$ cat src/rtl/seg7_pkg.sv
// Shared constants for the 7-segment scan driver: hex glyph table, pin polarities, update FSM states.
// No logic lives here.
package seg7_pkg;

    localparam logic [6:0] SEG_OFF = 7'b1111111;
    localparam logic       AN_OFF  = 1'b1;
    localparam logic       AN_ON   = 1'b0;
    localparam logic       DP_OFF  = 1'b1;

    // Active-low {a,b,c,d,e,f,g}; entry n sits at index n (F is listed first).
    localparam logic [15:0][6:0] HEX_SEG = {
        7'b0111000,  // F
        7'b0110000,  // E
        7'b1000010,  // d
        7'b0110001,  // C
        7'b1100000,  // b
        7'b0001000,  // A
        7'b0000100,  // 9
        7'b0000000,  // 8
        7'b0001111,  // 7
        7'b0100000,  // 6
        7'b0100100,  // 5
        7'b1001100,  // 4
        7'b0000110,  // 3
        7'b0010010,  // 2
        7'b1001111,  // 1
        7'b0000001   // 0
    };

    typedef enum logic {
        ST_IDLE    = 1'b0,
        ST_PENDING = 1'b1
    } upd_state_t;

endpackage

$ cat src/rtl/seg7_hex_decode.sv
// Hex nibble to active-low segment pattern.
// Latency: combinational; backpressure: none.
module seg7_hex_decode
    import seg7_pkg::*;
(
    input  logic [3:0] nibble,
    output logic [6:0] seg_n
);

    assign seg_n = HEX_SEG[nibble];

endmodule

$ cat src/rtl/seg7_scan_driver.sv
// Multiplexed 7-segment driver with guard-banded PWM dimming and frame-synchronous content update.
// Latency: pins lag scan state by one clock; backpressure: ready low while an update waits for the frame boundary.
module seg7_scan_driver
    import seg7_pkg::*;
#(
    parameter int NUM_DIGITS    = 4,
    parameter int SCAN_DIV_BITS = 18,
    parameter int GUARD         = 16
) (
    input  logic                    clock_100Mhz,
    input  logic                    reset,
    input  logic                    load,
    input  logic [4*NUM_DIGITS-1:0] digits_in,
    input  logic [NUM_DIGITS-1:0]   blank_in,
    input  logic [NUM_DIGITS-1:0]   dp_in,
    input  logic [3:0]              brightness,
    output logic                    ready,
    output logic [6:0]              seg,
    output logic                    dp,
    output logic [NUM_DIGITS-1:0]   an,
    output logic                    frame_done
);

    localparam int               IDX_W    = (NUM_DIGITS > 1) ? $clog2(NUM_DIGITS) : 1;
    localparam logic [IDX_W-1:0] LAST_IDX = IDX_W'(NUM_DIGITS - 1);

    logic [SCAN_DIV_BITS-1:0]   presc;
    logic [IDX_W-1:0]           idx;
    logic                       frame_end;
    logic                       commit;
    upd_state_t                 state, state_nxt;

    logic [NUM_DIGITS-1:0][3:0] pnd_digits, act_digits;
    logic [NUM_DIGITS-1:0]      pnd_blank, act_blank;
    logic [NUM_DIGITS-1:0]      pnd_dp, act_dp;

    logic [6:0]                 cur_seg;
    logic                       drive;

    assign frame_end  = (&presc) && (idx == LAST_IDX);
    assign frame_done = frame_end;

    always_ff @(posedge clock_100Mhz or posedge reset) begin
        if (reset) begin
            presc <= '0;
            idx   <= '0;
        end else begin
            presc <= presc + 1'b1;
            if (&presc)
                idx <= (idx == LAST_IDX) ? '0 : idx + 1'b1;
        end
    end

    always_ff @(posedge clock_100Mhz or posedge reset) begin
        if (reset)
            state <= ST_IDLE;
        else
            state <= state_nxt;
    end

    // A load landing on the commit cycle keeps the FSM pending for the next frame.
    always_comb begin
        state_nxt = state;
        case (state)
            ST_IDLE:    if (load) state_nxt = ST_PENDING;
            ST_PENDING: if (frame_end && !load) state_nxt = ST_IDLE;
            default:    state_nxt = ST_IDLE;
        endcase
    end

    always_comb begin
        ready  = (state == ST_IDLE);
        commit = frame_end && (state == ST_PENDING);
    end

    always_ff @(posedge clock_100Mhz or posedge reset) begin
        if (reset) begin
            pnd_digits <= '0;
            pnd_blank  <= '1;
            pnd_dp     <= '0;
            act_digits <= '0;
            act_blank  <= '1;
            act_dp     <= '0;
        end else begin
            if (commit) begin
                act_digits <= pnd_digits;
                act_blank  <= pnd_blank;
                act_dp     <= pnd_dp;
            end
            if (load) begin
                pnd_digits <= digits_in;
                pnd_blank  <= blank_in;
                pnd_dp     <= dp_in;
            end
        end
    end

    seg7_hex_decode u_hex_decode (
        .nibble (act_digits[idx]),
        .seg_n  (cur_seg)
    );

    // PWM compares the top four prescaler bits so duty steps are 1/16 of the dwell.
    assign drive = (presc >= SCAN_DIV_BITS'(GUARD))
                && !act_blank[idx]
                && (brightness > presc[SCAN_DIV_BITS-1 -: 4]);

    always_ff @(posedge clock_100Mhz or posedge reset) begin
        if (reset) begin
            an  <= {NUM_DIGITS{AN_OFF}};
            seg <= SEG_OFF;
            dp  <= DP_OFF;
        end else begin
            an <= {NUM_DIGITS{AN_OFF}};
            if (drive)
                an[idx] <= AN_ON;
            seg <= drive ? cur_seg : SEG_OFF;
            dp  <= drive ? ~act_dp[idx] : DP_OFF;
        end
    end

endmodule
$ cat config.mk
export PLATFORM = asap7
export DESIGN_NAME = seg7_scan_driver
export DESIGN_NICKNAME = d
export VERILOG_FILES = /design/src/rtl/seg7_pkg.sv /design/src/rtl/seg7_hex_decode.sv /design/src/rtl/seg7_scan_driver.sv
export SDC_FILE = /design/constraint.sdc
export NUM_CORES = 1
export LEC_CHECK = 0
export ABC_AREA = 1
export ABC_CLOCK_PERIOD_IN_PS = 250
export BUFFER_PORTS_ARGS = -buffer_cell BUFx2_ASAP7_75t_R
export CAP_MARGIN = 20
export CORE_MARGIN = 1.5
export CORE_UTILIZATION = 35
export CORNER = BC
export DETAILED_ROUTE_END_ITERATION = 8
export GPL_ROUTABILITY_DRIVEN = 0
export PLACE_DENSITY = 0.52
export SETUP_SLACK_MARGIN = 5.0
export SYNTH_ARGS = -nofsm -noshare
export SYNTH_HDL_FRONTEND = slang
export SYNTH_HIERARCHICAL = 1
export SYNTH_MINIMUM_KEEP_SIZE = 0
export SYNTH_SLANG_ARGS = --single-unit
$ cat constraint.sdc
# times in ps, capacitances in fF
create_clock -name clock_100Mhz -period 250 [get_ports clock_100Mhz]
set_input_delay 37.5 -clock clock_100Mhz [delete_from_list [all_inputs] [get_ports clock_100Mhz]]
set_output_delay 37.5 -clock clock_100Mhz [all_outputs]
set_load 0.5 [all_outputs]
==> impl_results.md, run 1 <==
* Crit path max fanout at 6
* Final Critical Period at 235 ps
* Syn. warnings at 33
* Fin Setup TNS at 0 ps
* Final Hold Viols at 0
* Htree depth at 3
* CTS tree: done
* Iter 0 DRT Violations at 93
* Pre-CTS WS at 6.36 ps
* Top cell type's share of synthesized area at 0.466
* DP HPWL at 792 um
* Setup Viol. Count Final at 0
* Die W at 16.7 um
* Detailed-router iteration count before antenna repair at 2
* Cell Rows at 50
* Number of cells in the finished layout apart from fillers at 705
* Worst setup path class: reg -> reg
* Fin. max-slew vios at 0
* Critical path, cell by cell: BUFx3, NOR2x2, AO22x1, AO221x2, INVx5, NAND2x2, AOI21x1, INVx1, OAI21x1, INVx1, NAND3x1
* Leak pwr at 40.2 nW
* M2 Use GR at 0.116
* WP data required at 282 ps
* Skew-Pair Late Insertion Delay at 47 ps
* Vias per inst at 5.52
* Routed wire length at 1040 um
* Total clock sinks at 81
* Relative slew slack at 0.611
* M2 Wirelength at 480 um
* Top-count cell post-synth: INVx1
* CTS Buffer Depth at 2
* Nets@finish at 633
* Die H at 16.7 um
* GR peak layer: M2
* Clk_skew at 2.78 ps
* CP Capture Type: flop
* Core area at 184 um^2
* Arr. time, crit path at 267 ps
* Syn Area/Cell at 0.151 um^2
* Number of cells on the worst reg-to-reg path at 11
* Layout Area Growth over Synthesis at 20.8%
* RSZ-0062 raised after global routing: yes
* Max Clock Freq at 4250 MHz
* I/O pin count at 45
* Outcome: finished clean
* Slowest stage delay, CP at 55 ps
* DIE AREA at 280 um^2
* Synth cell types at 33
* HP Class: in -> async
* TritonCTS Buffers at 9
* Slowest CP cell: DFFASRHQNx1
* Port bufs at 44
* Cell count after synthesis at 437
* Seq cells post-synth at 81
* Post-synth top area cell: DFFASRHQNx1
* GRT Total Usage at 0.0479
* Worst Slack Setup Final at 14.6 ps
* Vias at 3892
* Area share of fa/ha/maj cells after synthesis at 0.00199
* Cell Area, Synth at 65.9 um^2
* Worst reg2reg path startpoint: idx[1]
* M3 Resource Use GR at 0.0850
* Utilization after layout at 0.432
* Average wire per standard cell at 1.47 um
* DR WL M3 at 463 um
* Layout cell share with drive strength beyond 1 at 0.286
* GRT M4 Usage at 0.0178
* Initial Util at 0.357
* Post-synth ARST share at 1.00
* Max-Cap Viols at 0
* Period Utilization, post-route at 0.942
* Number of fill cells at 995
* DP Cell Count at 662
* DR DRC count at 0
* Post-route antenna net violation count at 0
* Synth area leaders: DFFASRHQNx1, NAND3x1, OAI21x1, INVx1, NOR2x1
* M4 wire len at 68 um
* Largest net degree at the start of global routing at 40
* CP startpoint kind: flop
* Vias in the first global route at 3696
* Power Density at 9640 nW/um^2
* Simple-Gate Fraction of Synth Area at 0.266
* Combinational family with the most area after synthesis: simple AND/OR/NAND/NOR gates
* Top_reg_cell synth: DFFASRHQNx1
* Clock transition at path regs at 19 ps
* Flop-to-flop setup slack at 15 ps
* Seq/Total Area, Yosys at 0.466
* First-pass GRT wire length at 1770 um
* RR Endpoint: seg[6]
* Congestion Overflow GR at 0
* Actual slew at the worst max-slew pin at 125 ps
* Post-synthesis xor/xnor area fraction at 0.0367
* Crit path top cell by count: INVx1
* Clk root buf: BUFx4
* Compound-Gate Fraction of Synth Area at 0.139
* Worst VDD drop at 3410 uV
* Top cells by count, synth: INVx1, DFFASRHQNx1, NOR2x1
* Ant. Diodes at 0
critical path: cells and delay by family (launching register included):
family	cells	cell delay, ps
buf+inv	4	50
compound gates	4	79
simple gates	3	33
flops	1	55
area by class of cell:
| type | instances | area, um^2 | share of cell area |
|---|---|---|---|
| Clock buffer | 13 | 1.74 | 0.0218 |
| Sequential cell | 81 | 30.7 | 0.386 |
| Multi-Input combinational cell | 250 | 29.3 | 0.368 |
| Timing Repair Buffer | 95 | 7.55 | 0.0949 |
| Tie cell | 81 | 3.54 | 0.0445 |
| Inverter | 84 | 3.81 | 0.0478 |
| Clock inverter | 1 | 0.0875 | 0.00110 |
| Tap cell | 100 | 2.92 | 0.0366 |
registers in the layout (all words and copies together), names as in the netlist:
register	flops
act_blank	4
dp	1
seg	7
pnd_blank	4
act_digits	16
presc	18
an	4
pnd_digits	16
idx	2
pnd_dp	4
state	1
act_dp	4
timing repair:
action / in CTS / in global routing
hold buffers: 24 / 0
endpoints found under the hold margin: 24 / 0
pin swaps: 1 / 2
setup buffers: 4 / 1
setup endpoints to repair: 2 / 6
resized for setup: 0 / 4
power breakdown:
group	switching, mW	leakage (nW)	internal, mW
clock network	0.165	1.51	0.178
logic	0.0474	29.9	0.0334
registers	0.0105	8.76	0.333
total	0.223	40.2	0.544
metrics by stage:
stage	cell area (um^2)	hold WS, ps	total power [mW]
after floorplan	69.4	39.8	0.407
after global placement	75.6	41.1	0.425
after detailed placement	75.6	42.1	0.426
after CTS	79.5	8.11	0.776
after global routing	79.6	5.87	0.796
final	79.6	7.48	0.767
how the worst max path moves through the flow:
stage / endpoint / startpoint / cells past startpoint / slack, ps
finish: seg[6] / idx[1] / 11 / 15
global route: seg[6] / idx[1] / 11 / 4
CTS: frame_done / presc[0] / 6 / 4
detailed placement: seg[6] / idx[0] / 10 / 6
global placement: seg[6] / idx[0] / 10 / 9
floorplan: seg[6] / idx[0] / 11 / 20
layer usage:
layer / up-vias / share of wire
M1: 1607 / -
M2: 2159 / 0.46
M3: 102 / 0.45
M4: 24 / 0.066
M5: 0 / 0.023
M6: 0 / 0
M7: - / 0
cell families after synthesis:
kind of cell | after synthesis
compound gates | 86
xor+xnor | 15
fa+ha+maj | 1
buf+inv | 105
flops | 81
other cells | 1
simple gates | 148
placed cells by master (no fill, tap or decap), drive strengths merged, types with 3 or more instances in the layout:
master	count
BUF	108
INV	85
DFFASRHQN	81
TIEHI	81
NOR2	46
NAND2	46
NAND3	37
AO21	34
OAI21	31
XOR2	14
OA21	7
AO22	7
AND2	6
AND3	5
AO221	4
AOI21	3
AND4	3
Note: power is estimated with default switching activity, not from simulation.
==> run 2: changes to the inputs <==
Settings changed: ABC_CLOCK_PERIOD_IN_PS 250 to 220, PLACE_DENSITY 0.52 to 0.51.
Clock period 250 ps to 220 ps, I/O delays scaled along.
==> impl_results.md, run 2 (synthesis results as in run 1) <==
* Vias at 4097
* Total clock sinks at 81
* DIE AREA at 280 um^2
* Max-Cap Viols at 0
* WP data required at 254 ps
* Setup Viol. Count Final at 1
* Outcome: finished with violations
* Actual slew at the worst max-slew pin at 121 ps
* Fin Setup TNS at -0.999 ps
* Final Critical Period at 221 ps
* Die W at 16.7 um
* Routed wire length at 1090 um
* First-pass GRT wire length at 1840 um
* Detailed-router iteration count before antenna repair at 4
* GRT Total Usage at 0.0493
* Skew-Pair Late Insertion Delay at 49 ps
* Htree depth at 3
* Iter 0 DRT Violations at 80
* Crit path max fanout at 5
* Ant. Diodes at 0
* Clock transition at path regs at 19 ps
* Layout Area Growth over Synthesis at 26.3%
* Final Power at 0.830 mW
* DR DRC count at 0
* Vias in the first global route at 3899
* Number of cells on the worst reg-to-reg path at 11
* DP HPWL at 772 um
* Period Utilization, post-route at 1.00
* Arr. time, crit path at 255 ps
* HP Class: in -> async
* Relative slew slack at 0.621
* M4 wire len at 70 um
* CP Capture Type: flop
* Layout cell share with drive strength beyond 1 at 0.335
* Flop-to-flop setup slack at -1 ps
* Cell Rows at 50
* Nets@finish at 665
* Utilization after layout at 0.451
* Max reg flops at 18
* Violated checks: hold timing, setup timing
* Average wire per standard cell at 1.47 um
* Final Hold Viols at 2
* CP startpoint kind: flop
* TritonCTS Buffers at 9
* Vias per inst at 5.54
* Die H at 16.7 um
* RR Endpoint: seg[6]
* Most frequent cells in the layout: DFFASRHQNx1, TIEHIx1, INVx1
* Worst VDD drop at 3120 uV
* Leak pwr at 46.6 nW
* Power Density at 9970 nW/um^2
* CTS tree: done
* Biggest regs: presc x18, act_digits x16, pnd_digits x16
* Largest net degree at the start of global routing at 56
* Port bufs at 44
* I/O pin count at 45
* Initial Util at 0.357
* Fin. max-slew vios at 0
* DR WL M3 at 491 um
* Max Clock Freq at 4520 MHz
* Pre-CTS WS at -8.58 ps
* Core area at 184 um^2
* Worst reg2reg path startpoint: idx[0]
* RSZ-0062 raised after global routing: yes
* Most flops, register: presc
* Congestion Overflow GR at 0
* CTS Buffer Depth at 2
* Clk root buf: BUFx4
* Clk_skew at 3.61 ps
* Worst Slack Setup Final at -0.999 ps
* M2 Wirelength at 498 um
* Worst setup path class: reg -> reg
* Post-route antenna net violation count at 0
* Worst hold slack at -3.02 ps
[run 2: worst max-delay path by stage]
stage                   from    endpoint  slack [ps]  cells after the start
floorplan             idx[0]      seg[3]           3                     11
global placement      idx[1]      seg[1]          -5                      9
detailed placement    idx[1]      seg[1]          -9                      9
CTS                 presc[5]  frame_done          -5                      6
global route          idx[0]      seg[6]          -9                     11
finish                idx[0]      seg[6]          -1                     11
[run 2: where the power goes]
part / leakage, nW / total [mW] / internal [mW] / switching, mW
registers: 8.76 / 0.390 / 0.378 / 0.0119
clock network: 1.23 / 0.349 / 0.150 / 0.199
logic: 36.6 / 0.0907 / 0.0372 / 0.0535
total: 46.6 / 0.830 / 0.565 / 0.265
[run 2: critical path: stages (launching register included)]
cell	delay (ps)
DFFASRHQNx1	44
BUFx6f	18
AND2x4	15
AO22x2	18
AO221x2	36
INVx5	11
NAND2x2	10
AOI21x1	15
INVx1	10
OAI21x1	9
INVx1	8
NAND3x1	9
[run 2: per-layer routing]
metal | global-route usage | share of wire | up-vias
M1 | - | - | 1671
M2 | 0.116 | 0.46 | 2289
M3 | 0.0894 | 0.45 | 114
M4 | 0.0188 | 0.064 | 23
M5 | 0.0182 | 0.024 | 0
M6 | 0 | 0 | 0
M7 | 0 | 0 | -
[run 2: stage by stage]
stage / hold slack, ps / instance area (um^2) / cells
after floorplan: 35.3 / 69.6 / 517
after global placement: 41.2 / 76.4 / 669
after detailed placement: 41.7 / 76.4 / 669
after CTS: 3.21 / 81.9 / 727
after global routing: 1.15 / 83.3 / 739
final: -3.02 / 83.3 / 739
[run 2: layout make-up]
class / count / area (um^2)
Clock buffer: 12 / 1.30
Multi-Input combinational cell: 250 / 29.6
Clock inverter: 4 / 0.321
Tap cell: 100 / 2.92
Fill cell: 958 / 101
Tie cell: 81 / 3.54
Sequential cell: 81 / 30.7
Timing Repair Buffer: 127 / 11.1
Inverter: 84 / 3.86
[run 2: timing repair]
item	4_1_cts	5_1_grt
hold buffers	24	0
setup endpoints to repair	29	32
setup buffers	18	12
resized for setup	16	9
pin swaps	14	25
hold endpoints to repair	24	0
cloned	0	1
